--- src/rtl/fetch_pkg.sv ---
// Shared types for the instruction fetch front end.
// FSM state encoding, PC step and the FIFO entry layout.
package fetch_pkg;

  typedef enum logic [1:0] {
    IDLE,
    WAIT,
    DROP
  } state_t;

  localparam int PC_INC  = 4;
  localparam int PC_W    = 32;
  localparam int INSTR_W = 32;

  typedef struct packed {
    logic [PC_W-1:0]    pc;
    logic [INSTR_W-1:0] instr;
  } fetch_entry_t;

endpackage

--- src/rtl/fetch_fifo.sv ---
// Prefetch FIFO holding {pc, instr} entries for the fetch buffer.
// Flush has priority over push and pop; pointers wrap modulo DEPTH.
module fetch_fifo #(
  parameter int DEPTH = 4,
  parameter int W     = 64
) (
  input  logic                   clk,
  input  logic                   rst,
  input  logic                   push,
  input  logic                   pop,
  input  logic                   flush,
  input  logic [W-1:0]           din,
  output logic [W-1:0]           head,
  output logic [$clog2(DEPTH):0] count,
  output logic                   full,
  output logic                   empty
);

  localparam int AW = $clog2(DEPTH);
  localparam int CW = AW + 1;

  logic [W-1:0]  mem [DEPTH];
  logic [AW-1:0] rd;
  logic [AW-1:0] wr;
  logic          do_push;
  logic          do_pop;

  assign empty   = (count == '0);
  assign full    = (count == CW'(DEPTH));
  assign do_pop  = pop & ~empty & ~flush;
  assign do_push = push & (~full | do_pop) & ~flush;
  assign head    = mem[rd];

  // Pointer and occupancy bookkeeping.
  always_ff @(posedge clk or posedge rst) begin
    if (rst) begin
      rd    <= '0;
      wr    <= '0;
      count <= '0;
    end else if (flush) begin
      rd    <= '0;
      wr    <= '0;
      count <= '0;
    end else begin
      if (do_push) wr <= wr + AW'(1);
      if (do_pop)  rd <= rd + AW'(1);
      count <= count + CW'(do_push) - CW'(do_pop);
    end
  end

  // Entry storage; contents are only observed through a valid head.
  always_ff @(posedge clk) begin
    if (do_push) mem[wr] <= din;
  end

endmodule

--- src/rtl/fetch_buffer.sv ---
// Instruction fetch front end: sequential PC, req/ack memory port, prefetch FIFO.
// Optional FETCH_BUFFER_PERF_EN adds saturating stall_cnt and flush_cnt outputs.
module fetch_buffer
  import fetch_pkg::*;
#(
  parameter int                DEPTH    = 4,
  parameter int                ADDR_W   = 32,
  parameter int                DATA_W   = 32,
  parameter logic [ADDR_W-1:0] RESET_PC = '0
) (
  input  logic              clk,
  input  logic              rst,
  output logic              mem_req,
  output logic [ADDR_W-1:0] mem_addr,
  input  logic              mem_ack,
  input  logic [DATA_W-1:0] mem_rdata,
  output logic              inst_valid,
  output logic [DATA_W-1:0] inst_out,
  output logic [ADDR_W-1:0] inst_pc,
  input  logic              inst_ready,
  input  logic              redirect,
  input  logic [ADDR_W-1:0] redirect_pc
`ifdef FETCH_BUFFER_PERF_EN
  ,
  output logic [31:0]       stall_cnt,
  output logic [15:0]       flush_cnt
`endif
);

  localparam int CW = $clog2(DEPTH) + 1;
  localparam int EW = ADDR_W + DATA_W;

  state_t            state;
  state_t            state_n;
  logic [ADDR_W-1:0] fetch_pc;
  logic [ADDR_W-1:0] pc_n;
  logic [ADDR_W-1:0] addr_q;
  logic [ADDR_W-1:0] rpc;
  logic [EW-1:0]     head;
  logic [CW-1:0]     count;
  logic [CW-1:0]     post;
  logic              full;
  logic              empty;
  logic              push;
  logic              pop;

  assign rpc  = {redirect_pc[ADDR_W-1:2], 2'b00};
  assign push = (state == WAIT) & mem_ack & ~redirect;
  assign pop  = inst_valid & inst_ready;
  assign post = count + CW'(1) - CW'(pop);

  fetch_fifo #(
    .DEPTH (DEPTH),
    .W     (EW)
  ) u_fifo (
    .clk   (clk),
    .rst   (rst),
    .push  (push),
    .pop   (pop),
    .flush (redirect),
    .din   ({fetch_pc, mem_rdata}),
    .head  (head),
    .count (count),
    .full  (full),
    .empty (empty)
  );

  assign mem_req    = (state != IDLE);
  assign mem_addr   = addr_q;
  assign inst_valid = ~empty;
  assign inst_pc    = empty ? '0 : head[EW-1:DATA_W];
  assign inst_out   = empty ? '0 : head[DATA_W-1:0];

  // Next state and next fetch PC.
  always_comb begin
    state_n = state;
    pc_n    = fetch_pc;
    unique case (1'b1)
      state == IDLE: begin
        if (redirect)   pc_n    = rpc;
        else if (!full) state_n = WAIT;
      end
      state == WAIT: begin
        if (redirect) begin
          pc_n    = rpc;
          state_n = mem_ack ? IDLE : DROP;
        end else if (mem_ack) begin
          pc_n    = fetch_pc + ADDR_W'(PC_INC);
          state_n = (post < CW'(DEPTH)) ? WAIT : IDLE;
        end
      end
      state == DROP: begin
        if (redirect) pc_n    = rpc;
        if (mem_ack)  state_n = IDLE;
      end
      default: state_n = IDLE;
    endcase
  end

  // State, PC and request-address registers; address latched on issue.
  always_ff @(posedge clk or posedge rst) begin
    if (rst) begin
      state    <= IDLE;
      fetch_pc <= RESET_PC;
      addr_q   <= RESET_PC;
    end else begin
      state    <= state_n;
      fetch_pc <= pc_n;
      if (state_n == WAIT) addr_q <= pc_n;
    end
  end

`ifdef FETCH_BUFFER_PERF_EN
  // Saturating stall and redirect counters.
  always_ff @(posedge clk or posedge rst) begin
    if (rst) begin
      stall_cnt <= '0;
      flush_cnt <= '0;
    end else begin
      if (inst_ready & ~inst_valid & ~&stall_cnt)
        stall_cnt <= stall_cnt + 32'd1;
      if (redirect & ~&flush_cnt)
        flush_cnt <= flush_cnt + 16'd1;
    end
  end
`endif

endmodule

--- config.mk ---
export PLATFORM = ihp-sg13g2
export DESIGN_NAME = fetch_buffer
export DESIGN_NICKNAME = d
export VERILOG_FILES = /design/src/rtl/fetch_pkg.sv /design/src/rtl/fetch_fifo.sv /design/src/rtl/fetch_buffer.sv
export SDC_FILE = /design/constraint.sdc
export NUM_CORES = 1
export LEC_CHECK = 0
export ABC_AREA = 1
export BUFFER_PORTS_ARGS = -buffer_cell sg13g2_buf_2
export CORE_UTILIZATION = 40
export CTS_CLUSTER_DIAMETER = 200
export DETAILED_ROUTE_END_ITERATION = 6
export HOLD_SLACK_MARGIN = 0.05
export PLACE_DENSITY = 0.6
export SYNTH_ARGS = -nofsm -noshare
export SYNTH_HDL_FRONTEND = slang
export SYNTH_SLANG_ARGS = --single-unit
--- constraint.sdc ---
create_clock -name clk -period 5.55 [get_ports clk]
set_clock_uncertainty 0.15 [all_clocks]
set_input_delay 0.555 -clock clk [delete_from_list [all_inputs] [get_ports clk]]
set_output_delay 0.555 -clock clk [all_outputs]
set_load 0.05 [all_outputs]
; ---- Word-level counts from Yosys, hierarchy flattened
; Memories as Yosys holds them, arrays and structs flattened.
; Index checks and enable logic that the tools add are counted.
[classes]
n_eq_ne = 4
shifts = 0
mul = 0
muxes = 21
reduce_logical = 6
n_div = 0
bitwise = 11
addsub = 7
n_lt_le_gt_ge = 1
[op_table]
columns = cell, n
row1 = $mux W32, 5
row2 = $pmux W32 S2, 1
row3 = $add A32 B3 Y32 const B, 1
row4 = $mux W2, 10
row5 = $and A1 B1 Y1, 7
row6 = $pmux W2 S3, 1
row7 = $reduce_bool A2 Y1, 3
row8 = $sub A3 B1 Y3, 2
row9 = $add A2 B1 Y2 const B, 2
row10 = $eq A2 B1 Y1 const B, 2
row11 = $add A3 B1 Y3, 1
row12 = $add A3 B1 Y3 const B, 1
row13 = $eq A3 B3 Y1 const B, 1
row14 = $logic_not A3 Y1, 1
row15 = $lt A3 B3 Y1 const B, 1
row16 = $mux W1, 3
row17 = $mux W3, 1
row18 = $not A1 Y1, 3
row19 = $eq A2 B2 Y1 const B, 1
row20 = $logic_not A2 Y1, 1
row21 = $reduce_or A2 Y1, 1
row22 = $or A1 B1 Y1, 1
[word_totals]
rom_bits = 0
wordCells = 57
n_memories = 1
ram_bits = 256
latchBits = 0
in_bits = 69
regBits = 73
out_inout_bits = 98
[mem_list]
columns = name, words, width, read_ports, rd_ports_with_merged_regs, write_ports, line_no
row1 = u_fifo.mem, 4, 64, 1, 0, 1, fetch_fifo.sv:22  ; logic [W-1:0] mem [DEPTH];

; ---- Logic depth before layout (Yosys ltp)
; Gate-level depths: netlist of run 1.
[depth]
ltp_word = 11
depth_mapped = 15
ltp_nobuf = 14

; ---- By module
; Synthesis of run 1 repeated with hierarchy kept, for this count alone.
[unflattened]
cells_unflattened = 1853
area_unflattened_um2 = 29332.1
[by_module_without_submodules]
columns = mod, n_inst, seq_area_each_um2, area_per_inst_um2, cells_each
row1 = fetch_fifo, 1, 12884.1, 21917.3, 1315
row2 = fetch_buffer, 1, 3233.3, 7414.7, 538

; ---- Worst setup path after synthesis of run 1
; Ideal clock, no wire load.
[synth_path]
path_kind = input to register
startpoint = in mem_ack
endpoint = reg addr_q[24], in the netlist mem_addr[24]
t_required_ps = 5281
cell_stages = 13
setup_ps = 119
slack_ps = 3697
n_path_buf = 0
t_arrival_ps = 1584
path_cell_list = nand2_2 -> nor2_2 -> nand3_1 -> nor3_2 -> nand4_1 -> nor2b_2 -> nand2_2 -> nor2_2 -> nor2_2 -> nand2_2 -> nand3_1 -> nand2_2 -> nand2_2
[synth_between]
elab_cells_between_ends = 9
cone_classes = eq/ne (1) / mux (8)
[synth_rtl]
columns = item, line_no
row1 = from (decl), fetch_buffer.sv:15  ; input logic mem_ack,
row2 = $mux W32, fetch_buffer.sv:87  ; end else if (mem_ack) begin
row3 = $mux W32, fetch_buffer.sv:84  ; if (redirect) begin
row4 = $pmux W32 S2, fetch_buffer.sv:78  ; unique case (1'b1)
row5 = net pc_n[24], fetch_buffer.sv:36  ; logic [ADDR_W-1:0] pc_n;
row6 = to (signal assigned), fetch_buffer.sv:109  ; if (state_n == WAIT) addr_q <= pc_n;
row7 = to (decl), fetch_buffer.sv:37  ; logic [ADDR_W-1:0] addr_q;
; The timed path passes the listed nets, and every way through them passes these cells.
; A chain may end at the register's enable or synchronous reset.

; ---- Final worst setup path of run 1
[layout_path]
startpoint = reg u_fifo.rd[1]
endpoint = out inst_out[9]
[layout_between]
elab_chain_cells = 2
[layout_lines]
columns = item, line_no
row1 = from (decl), fetch_fifo.sv:23  ; logic [AW-1:0] rd;
row2 = from (signal assigned), fetch_fifo.sv:46  ; if (do_pop) rd <= rd + AW'(1);
row3 = $mem_v2 Z4 W64, --
row4 = $mux W32, fetch_buffer.sv:72  ; assign inst_out = empty ? '0 : head[DATA_W-1:0];
row5 = to (decl), fetch_buffer.sv:18  ; output logic [DATA_W-1:0] inst_out,
; Every way passes these cells.

==> results of run 1 <==
[cell families after synthesis]
family	after synthesis
AND/OR/NAND/NOR	659
AO/OA/AOI/OAI	528
flip-flops	329
buffers and inverters	299
multiplexers	22
XOR/XNOR	8
other	1
[cells in the mapped netlist, types with 13 or more instances]
master    number
nand3_1       93
nand2b_1     135
mux2_1        22
o21ai_1      350
buf_2         51
dfrbpq_1     329
nor2_1        32
nand2_1      353
a22oi_1       16
buf_1         72
inv_1        166
nor3_1        13
a21oi_1      153
[cells in the final DEF (no fill, tap or decap), types with 3 or more instances in the layout]
cell type	synthesis	final
a22oi_1	16	16
buf_8	3	9
nand3_1	93	93
buf_1	72	183
inv_4	3	3
nand2_2	7	7
nor3_1	13	13
o21ai_1	350	350
inv_1	166	167
nor2_1	32	32
a221oi_1	8	8
nand2b_1	135	135
buf_2	51	164
dfrbpq_1	329	329
nor2_2	8	8
nor2b_1	4	4
mux2_1	22	22
nand3b_1	3	3
nand4_1	4	4
xnor2_1	7	7
nand2_1	353	353
buf_16	0	49
a21oi_1	153	153
tiehi	1	256
[flip-flops by register name, summed over array words and instances, names as in the netlist]
signal,cells
fetch_pc,32
u_fifo.mem,256
u_fifo.wr,2
state,2
u_fifo.rd,2
u_fifo.count,3
mem_addr,32
[layer usage]
metal / share of wire, % / wire length (µm)
Metal3: 48 / 26800
Metal5: 0 / 0
Metal4: 1.5 / 852
Metal2: 50 / 27700
[final cells by class]
class | instances | share of cell area, %
repair buffers | 347 | 8.07
clock buffers | 58 | 6.98
clock inverters | 1 | 0.0156
flip-flops and latches | 329 | 46.2
multi-input cells | 1217 | 30.7
tie cells | 256 | 5.32
inverters | 171 | 2.72
[worst min-delay path by stage]
stage	start	endpoint	slack, ns	depth (start not counted)
2_1_floorplan	u_fifo.rd[1]	u_fifo.rd[1]	0.11	1
5_1_grt	u_fifo.mem[2][12]	u_fifo.mem[2][12]	0.15	2
3_3_place_gp	u_fifo.mem[0][57]	u_fifo.mem[0][57]	0.12	2
6_report	u_fifo.mem[0][57]	u_fifo.mem[0][57]	0.14	2
3_5_place_dp	u_fifo.mem[1][39]	u_fifo.mem[1][39]	0.13	2
4_1_cts	u_fifo.mem[1][39]	u_fifo.mem[1][39]	0.14	2
[metrics by stage]
step / std cells / util [%]
after detailed placement: 2320 / 45.7
after floorplan: 2101 / -
after global placement: 2320 / 45.7
after CTS: 2379 / 49.2
after global routing: 2379 / 49.2
final: 2379 / 49.2
[where the power goes]
part | switching, mW | total [mW] | internal [mW]
combinational | 1.53 | 2.28 | 0.750
sequential | 0.216 | 4.32 | 4.10
clock | 0.715 | 2.11 | 1.39
[worst register-to-register path, stage delays in order, from the launching register on]
cell and delay (ns):
dfrbpq_1 0.26, inv_4 0.07, nor2_2 0.17, inv_4 0.10
nor2_2 0.14, nand3_1 0.21, nor2_1 0.16, nand2_1 0.23
buf_1 0.22, buf_1 0.20, buf_1 0.19, buf_1 0.16
buf_1 0.15, buf_1 0.16, o21ai_1 0.12
==> impl_metrics.env, run 1 <==
export IMPL_rsz0062_at_grt="false"
export IMPL_regArea_mm2=0.0161
export IMPL_worst_path_buf_inv=9
export IMPL_taps=0
export IMPL_setup_violations_final=0
export IMPL_tightestPinTransition_ns=0.353
export IMPL_cts_tree="built"
export IMPL_final_area_mm2=0.0349
export IMPL_grt_busiest_layer="Metal2"
export IMPL_dr_total_vias=13300
export IMPL_drive_gt1_share_pct=10.3
export IMPL_slew_headroom_pct=85.9
export IMPL_status="finished clean"
export IMPL_portBuffers=164
export IMPL_wirelength_mm=55.4
export IMPL_cts_sinks=329
export IMPL_synth_simple_gate_area_share_pct=18.5
export IMPL_area_growth_pct=20.8
export IMPL_viasPerCell=5.58
export IMPL_crit_path_end="inst_out[9]"
export IMPL_cts_buffers=51
export IMPL_cp_start_kind="flip-flop"
export IMPL_p_leak_nw=2440
export IMPL_yosysTopAreaCell="dfrbpq_1"
export IMPL_multi_input_area_mm2=0.0107
export IMPL_grt_max_degree=9
export IMPL_gp_congestion=0.518
export IMPL_drtPass1Iterations=5
export IMPL_slowest_stage="buf_1"
export IMPL_initial_utilization_pct=40.7
export IMPL_power_mw=8.71
export IMPL_path_common_cell="buf_1"
export IMPL_grt_pass1_vias=13900
export IMPL_dp_slack_ns=2.64
export IMPL_nFillCells=4170
export IMPL_timing_rr_end="u_fifo.mem[2][13]"
export IMPL_cap_violations=0
export IMPL_die_area_mm2=0.0922
export IMPL_grt_first_pass_wirelength_mm=87.7
export IMPL_overflow=0
export IMPL_core_mm2=0.0710
export IMPL_nNetsFinal=2442
export IMPL_whs_ns=0.135
export IMPL_crit_family="buffers and inverters"
export IMPL_ys_seq_area_share_pct=55.8
export IMPL_grtUsagemetal4_pct=0.0691
export IMPL_cp_max_fo=8
export IMPL_post_route_period_util_pct=55.6
export IMPL_power_density_mw_per_mm2=250
export IMPL_clock_latency_ns=0.33
export IMPL_period_needed_ns=3.08
export IMPL_required_ns=4.85
export IMPL_synth_compound_area_share_pct=16.8
export IMPL_placed_area_mm2=0.0325
export IMPL_io_pins=167
export IMPL_fin_ws_ns=2.47
export IMPL_wire_per_inst_um=23.3
export IMPL_crit_chain="inv_1, buf_1, buf_1, buf_1, buf_1, buf_1, buf_1, buf_1, nand3_1, a21oi_1, buf_2"
export IMPL_drc_errors=0
export IMPL_path_clk_slew_ns=0.03
export IMPL_synth_top_cell_area_share_pct=55.8
export IMPL_htreeDepth=3
export IMPL_postSynthAreaPerCell_um2=15.6
export IMPL_metal2_usage_pct=17.5
export IMPL_cp_end_kind="output port"
export IMPL_syn_area_mm2=0.0289
export IMPL_antenna_left=0
export IMPL_die_w_um=304
export IMPL_synth_seq_cells=329
export IMPL_antenna_found_initial=0
export IMPL_grt_use_metal3_pct=13.8
export IMPL_synth_xor_area_share_pct=0.402
export IMPL_finalSetupTns_ns=0
export IMPL_cts_setup_buffers=0
export IMPL_ys_flop_type="dfrbpq_1"
export IMPL_crit_cells=11
export IMPL_synth_comb_area_leader="simple AND/OR/NAND/NOR gates"
export IMPL_drv_fanout=0
export IMPL_synth_mux_area_share_pct=1.38
export IMPL_root_buffer="buf_8"
export IMPL_hold_path_class="reg2reg"
export IMPL_reg2reg_from="state[0]"
export IMPL_drv_slew=0
export IMPL_clockBufferDepth=3
export IMPL_r2r_cells=14
export IMPL_dr_first_iter_drc_count=499
export IMPL_cpPeakStageDelay_ns=0.23
export IMPL_ir_drop_mv=7.13
export IMPL_fp_row_count=70
export IMPL_clock_fmax_mhz=324
export IMPL_grtUsageTotal_pct=7.77
export IMPL_synth_cell_types=33
export IMPL_ys_warn_count=1
export IMPL_dp_final_hpwl_mm=42.7
export IMPL_path_class="reg2out"
export IMPL_critPathLaunch="u_fifo.rd[1]"
export IMPL_critical_path_arrival_ns=2.38
export IMPL_netlist_instances=1846
export IMPL_die_height_um=304
export IMPL_rrSetupSlack_ns=2.71
export IMPL_insertedDiodeCount=0
export IMPL_synth_area_leaders="dfrbpq_1, o21ai_1, nand2_1, a21oi_1, nand2b_1"
export IMPL_cts_resized=0
export IMPL_finalHoldViolCount=0
export IMPL_holdBufCountCts=0
(Power assumes the default switching activity.)
==> run 2: changes to the inputs <==
==> constraint.sdc (replaced) <==
create_clock -name clk -period 3.15 [get_ports clk]
set_clock_uncertainty 0.15 [all_clocks]
set_input_delay 0.315 -clock clk [delete_from_list [all_inputs] [get_ports clk]]
set_output_delay 0.315 -clock clk [all_outputs]
set_load 0.05 [all_outputs]
==> run 2 against run 1 <==
Net effect: combinational power increased by 78%; utilization increased by 0.50 points; die area is the same; worst setup slack got worse by 1.7 ns; sequential share of layout area down 0.46 points; final cell count increased by 1.2%; count of clock-buffer cells in the layout unchanged; critical path depth unchanged; flip-flop and latch count unchanged; sequential power up 76%; power increased by 77%; hold slack got worse by 0.054 ns; largest power group unchanged.
==> impl_metrics.env, run 2 (synthesis gave the netlist of run 1 again) <==
export IMPL_status="finished clean"
export IMPL_cp_end_kind="flip-flop"
export IMPL_grtUsageTotal_pct=7.79
export IMPL_critical_path_arrival_ns=2.47
export IMPL_core_mm2=0.0710
export IMPL_viasPerCell=5.55
export IMPL_cts_tree="built"
export IMPL_rsz0062_at_grt="false"
export IMPL_wirelength_mm=55.6
export IMPL_largest_register="u_fifo.mem"
export IMPL_drive_gt1_share_pct=10.6
export IMPL_worst_hold_startpoint="mem_rdata[28]"
export IMPL_clock_latency_ns=0.33
export IMPL_grt_max_degree=9
export IMPL_area_growth_pct=22.1
export IMPL_whs_ns=0.0815
export IMPL_drtPass1Iterations=4
export IMPL_power_density_mw_per_mm2=436
export IMPL_dp_final_hpwl_mm=42.9
export IMPL_dr_total_vias=13400
export IMPL_clockBufferDepth=3
export IMPL_cts_setup_buffers=0
export IMPL_whs_path_depth=3
export IMPL_mostFrequentLayoutCells="nand2_1, o21ai_1, dfrbpq_1"
export IMPL_fp_row_count=70
export IMPL_wire_per_inst_um=23.1
export IMPL_path_class="reg2reg"
export IMPL_required_ns=3.19
export IMPL_highest_signal_layer="Metal4"
export IMPL_root_buffer="buf_8"
export IMPL_grt_first_pass_wirelength_mm=87.9
export IMPL_p_leak_nw=2410
export IMPL_path_clk_slew_ns=0.03
export IMPL_r2r_cells=11
export IMPL_antenna_found_initial=0
export IMPL_critPathLaunch="state[0]"
export IMPL_drv_slew=0
export IMPL_route_metal4_wl_um=929
export IMPL_nNetsFinal=2471
export IMPL_fin_ws_ns=0.720
export IMPL_dr_wl_metal3_mm=26.7
export IMPL_dp_slack_ns=0.728
export IMPL_finalHoldViolCount=0
export IMPL_drc_errors=0
export IMPL_post_route_period_util_pct=77.1
export IMPL_die_area_mm2=0.0922
export IMPL_setup_violations_final=0
export IMPL_cp_start_kind="flip-flop"
export IMPL_insertedDiodeCount=0
export IMPL_largest_reg_flops=256
export IMPL_cap_violations=0
export IMPL_layout_commonest_cell="nand2_1"
export IMPL_reg2reg_from="state[0]"
export IMPL_slew_headroom_pct=81.3
export IMPL_dr_first_iter_drc_count=536
export IMPL_overflow=0
export IMPL_hold_path_class="in2reg"
export IMPL_final_core_util_pct=49.7
export IMPL_hold_path_end="u_fifo.mem[0][28]"
export IMPL_grt_pass1_vias=14000
export IMPL_gp_congestion=0.511
export IMPL_die_w_um=304
export IMPL_initial_utilization_pct=40.7
export IMPL_cts_buffers=51
export IMPL_drv_fanout=0
export IMPL_die_height_um=304
export IMPL_taps=0
export IMPL_io_pins=167
export IMPL_ir_drop_mv=14.2
export IMPL_clock_fmax_mhz=412
export IMPL_finalSetupTns_ns=0
export IMPL_period_needed_ns=2.43
export IMPL_cp_max_fo=8
export IMPL_tightestPinTransition_ns=0.469
export IMPL_antenna_left=0
export IMPL_wl_metal2_mm=27.9
export IMPL_htreeDepth=3
export IMPL_cts_sinks=329
export IMPL_timing_rr_end="u_fifo.mem[2][21]"
export IMPL_rrSetupSlack_ns=0.72
export IMPL_portBuffers=164
## run 2: per-layer routing
metal | track usage (%) | vias to the layer above
Metal4 | 0.0276 | 0
Metal2 | 17.8 | 5984
Metal1 | - | 7192
Metal5 | 0 | -
Metal3 | 13.7 | 180
## run 2: how the worst max path moves through the flow
| stage | to | slack [ns] | cells after the start |
|---|---|---|---|
| 3_3_place_gp | u_fifo.mem[2][33] | 0.81 | 11 |
| 5_1_grt | u_fifo.mem[2][25] | 0.45 | 11 |
| 2_1_floorplan | fetch_pc[0] | 1.21 | 1 |
| 6_report | u_fifo.mem[2][21] | 0.72 | 11 |
| 4_1_cts | u_fifo.mem[2][24] | 0.71 | 11 |
| 3_5_place_dp | u_fifo.mem[2][30] | 0.73 | 11 |
## run 2: worst max-delay path, stage by stage, from the launching register on
cell and delay [ns]:
dfrbpq_1 0.25, inv_4 0.06, nor2_2 0.18, inv_4 0.10, nor2_2 0.16, nand3_1 0.22
nor2_1 0.18, nand2_1 0.32, buf_1 0.21, buf_1 0.18, buf_1 0.18, o21ai_1 0.11
## run 2: area by class of cell
class,count,area [µm²]
fill,4198,35700
sequential,329,16100
multi-input combinational,1217,10700
timing repair buffer,376,3170
clock buffer,58,2430
tie,256,1860
inverter,171,951
clock inverter,1,5.44
## run 2: power by group
part           internal, mW  switching [mW]
registers              7.23           0.380
logic                  1.35            2.70
clock network          2.46            1.26
## run 2: what timing repair did
item / CTS / global route
resized for setup: 0 / 0
hold buffers: 12 / 1
setup endpoints to repair: 0 / 0
endpoints found under the hold margin: 12 / 1
## run 2: through the flow
step                      cell area [µm²]  power (mW)  instances
after floorplan                     30700        10.5       2101
after global routing                35300        16.1       2408
after CTS                           35200        15.5       2407
after global placement              32600        11.7       2336
after detailed placement            32600        11.7       2336
final                               35300        15.4       2408
==> run 3: changes to the inputs <==
==> constraint.sdc (replaced) <==
create_clock -name clk -period 2.5 [get_ports clk]
set_clock_uncertainty 0.15 [all_clocks]
set_input_delay 0.25 -clock clk [delete_from_list [all_inputs] [get_ports clk]]
set_output_delay 0.25 -clock clk [all_outputs]
set_load 0.05 [all_outputs]
==> run 3 against run 2 <==
Net effect: power grew 26%; global-route usage grew 0.091 points; register-to-register slack lost 0.37 ns; count of clock-buffer cells in the layout is the same; final cell count grew 1.9%; non-clock buffer count grew 46; hold slack gained 0.023 ns; sequential share of layout area shrank 0.86 points; clock power grew 26%; wire length grew 1.4%; first-iteration DRC count grew 9.3%; largest power group unchanged.
==> impl_metrics.env, run 3 (synthesis gave the netlist of run 1 again) <==
export IMPL_worst_path_buf_inv=5
export IMPL_drtPass1Iterations=5
export IMPL_grt_max_degree=9
export IMPL_largest_register="u_fifo.mem"
export IMPL_wire_per_inst_um=23.0
export IMPL_critical_path_arrival_ns=1.85
export IMPL_grt_first_pass_wirelength_mm=88.8
export IMPL_htreeDepth=3
export IMPL_taps=0
export IMPL_cts_setup_buffers=0
export IMPL_nNetsFinal=2517
export IMPL_finalSetupTns_ns=0
export IMPL_io_pins=167
export IMPL_antenna_found_initial=0
export IMPL_dp_slack_ns=0.339
export IMPL_portBuffers=164
export IMPL_root_buffer="buf_8"
export IMPL_dr_first_iter_drc_count=586
export IMPL_die_w_um=304
export IMPL_insertedDiodeCount=0
export IMPL_cts_buffers=51
export IMPL_mostFrequentLayoutCells="nand2_1, o21ai_1, dfrbpq_1"
export IMPL_whs_path_depth=5
export IMPL_ir_drop_mv=13.7
export IMPL_post_route_period_util_pct=89.8
export IMPL_overflow=0
export IMPL_cp_end_kind="output port"
export IMPL_cts_sinks=329
export IMPL_finalHoldViolCount=0
export IMPL_rsz0062_at_grt="false"
export IMPL_cap_violations=0
export IMPL_layout_commonest_cell="nand2_1"
export IMPL_grtUsageTotal_pct=7.88
export IMPL_path_common_cell="buf_1"
export IMPL_nFillCells=4152
export IMPL_required_ns=2.10
export IMPL_fin_ws_ns=0.254
export IMPL_whs_ns=0.105
export IMPL_largest_reg_flops=256
export IMPL_crit_chain="buf_2, buf_1, buf_1, buf_1, nand2b_1, nand3_1, a21oi_1, buf_2"
export IMPL_p_sw_mw=5.49
export IMPL_crit_family="buffers and inverters"
export IMPL_hold_path_class="in2reg"
export IMPL_gp_congestion=0.512
export IMPL_initial_utilization_pct=40.7
export IMPL_period_needed_ns=2.25
export IMPL_clockBufferDepth=3
export IMPL_combPwrFrac_pct=26.5
export IMPL_drv_slew=0
export IMPL_area_growth_pct=24.4
export IMPL_drv_fanout=0
export IMPL_power_density_mw_per_mm2=541
export IMPL_drc_errors=0
export IMPL_viasPerCell=5.48
export IMPL_dr_total_vias=13400
export IMPL_clock_fmax_mhz=445
export IMPL_path_clk_slew_ns=0.03
export IMPL_fp_row_count=70
export IMPL_die_area_mm2=0.0922
export IMPL_crit_cells=8
export IMPL_clock_latency_ns=0.33
export IMPL_placed_area_mm2=0.0327
export IMPL_cpPeakStageDelay_ns=0.26
export IMPL_p_leak_nw=2380
export IMPL_setup_violations_final=0
export IMPL_final_core_util_pct=50.6
export IMPL_path_class="reg2out"
export IMPL_cp_start_kind="flip-flop"
export IMPL_p_int_mw=14.0
export IMPL_tightestPinTransition_ns=0.365
export IMPL_antenna_left=0
export IMPL_clockPowerShare_pct=24.1
export IMPL_drive_gt1_share_pct=10.6
export IMPL_cp_max_fo=8
export IMPL_die_height_um=304
export IMPL_core_mm2=0.0710
export IMPL_dp_final_hpwl_mm=43.5
export IMPL_netSwitchingFraction_pct=28.2
export IMPL_grt_pass1_vias=14000
export IMPL_p_seq_share_pct=49.4
export IMPL_slew_headroom_pct=85.5
export IMPL_r2r_cells=12
export IMPL_cts_tree="built"
export IMPL_status="finished clean"
export IMPL_final_area_mm2=0.0359
export IMPL_wirelength_mm=56.4
export IMPL_slowest_stage="dfrbpq_1"
run 3: changes by cell type in the layout (fill, tap and decap cells not counted):
cell | previous run | this run
buf_8 | 9 | 10
buf_4 | 1 | 5
dlygate4sd3_1 | 13 | 46
buf_1 | 188 | 196
run 3: timing repair:
action	CTS	global route
hold buffers	46	0
endpoints found under the hold margin	143	0
setup endpoints to repair	0	8
gates resized for setup	0	1
run 3: per-layer routing:
layer	global-route usage, %	part of all wire [%]	routed length, µm
Metal2	17.9	51	28500
Metal3	14.0	48	27000
Metal4	0.0138	1.5	837
Metal5	0	0	0
run 3: worst paths after layout:
| path | from | endpoint | slack, ns |
|---|---|---|---|
| min in group asynchronous | rst | fetch_pc[3] | 0.14 |
| max in group asynchronous | rst | fetch_pc[28] | 1.41 |
| worst min register to register | u_fifo.mem[1][10] | u_fifo.mem[1][10] | 0.13 |
| worst min-delay path | redirect_pc[26] | fetch_pc[26] | 0.10 |
| worst max register to register | state[0] | u_fifo.mem[3][14] | 0.35 |
| worst max-delay path | u_fifo.rd[0] | inst_out[1] | 0.25 |
run 3: final cells by class:
cell class                 count  area [µm²]  area share, %
clock buffer                  58        2430           6.78
clock inverter                 1        5.44         0.0151
inverter                     171         951           2.65
multi-input combinational   1217       10700           29.8
sequential                   329       16100           44.8
tie                          256        1860           5.17
timing repair buffer         422        3850           10.7
run 3: tightest hold or removal path, stage by stage:
cell and delay [ns]:
buf_2 0.05, a21oi_1 0.06, inv_1 0.04, a22oi_1 0.05, o21ai_1 0.05
run 3: metrics by stage:
stage                     power (mW)  std cells
after floorplan                 13.2       2101
after global placement          14.7       2348
after detailed placement        14.8       2349
after CTS                       19.6       2454
after global routing            20.4       2454
final                           19.4       2454
run 3: power groups by stage:
stage	combinational (mW)	sequential, mW	clock (mW)
2_1_floorplan	3.36	9.86	0
3_3_place_gp	5.10	9.62	0
3_5_place_dp	5.15	9.65	0
4_1_cts	5.22	9.60	4.74
5_1_grt	5.72	9.71	4.94
6_report	5.16	9.60	4.68
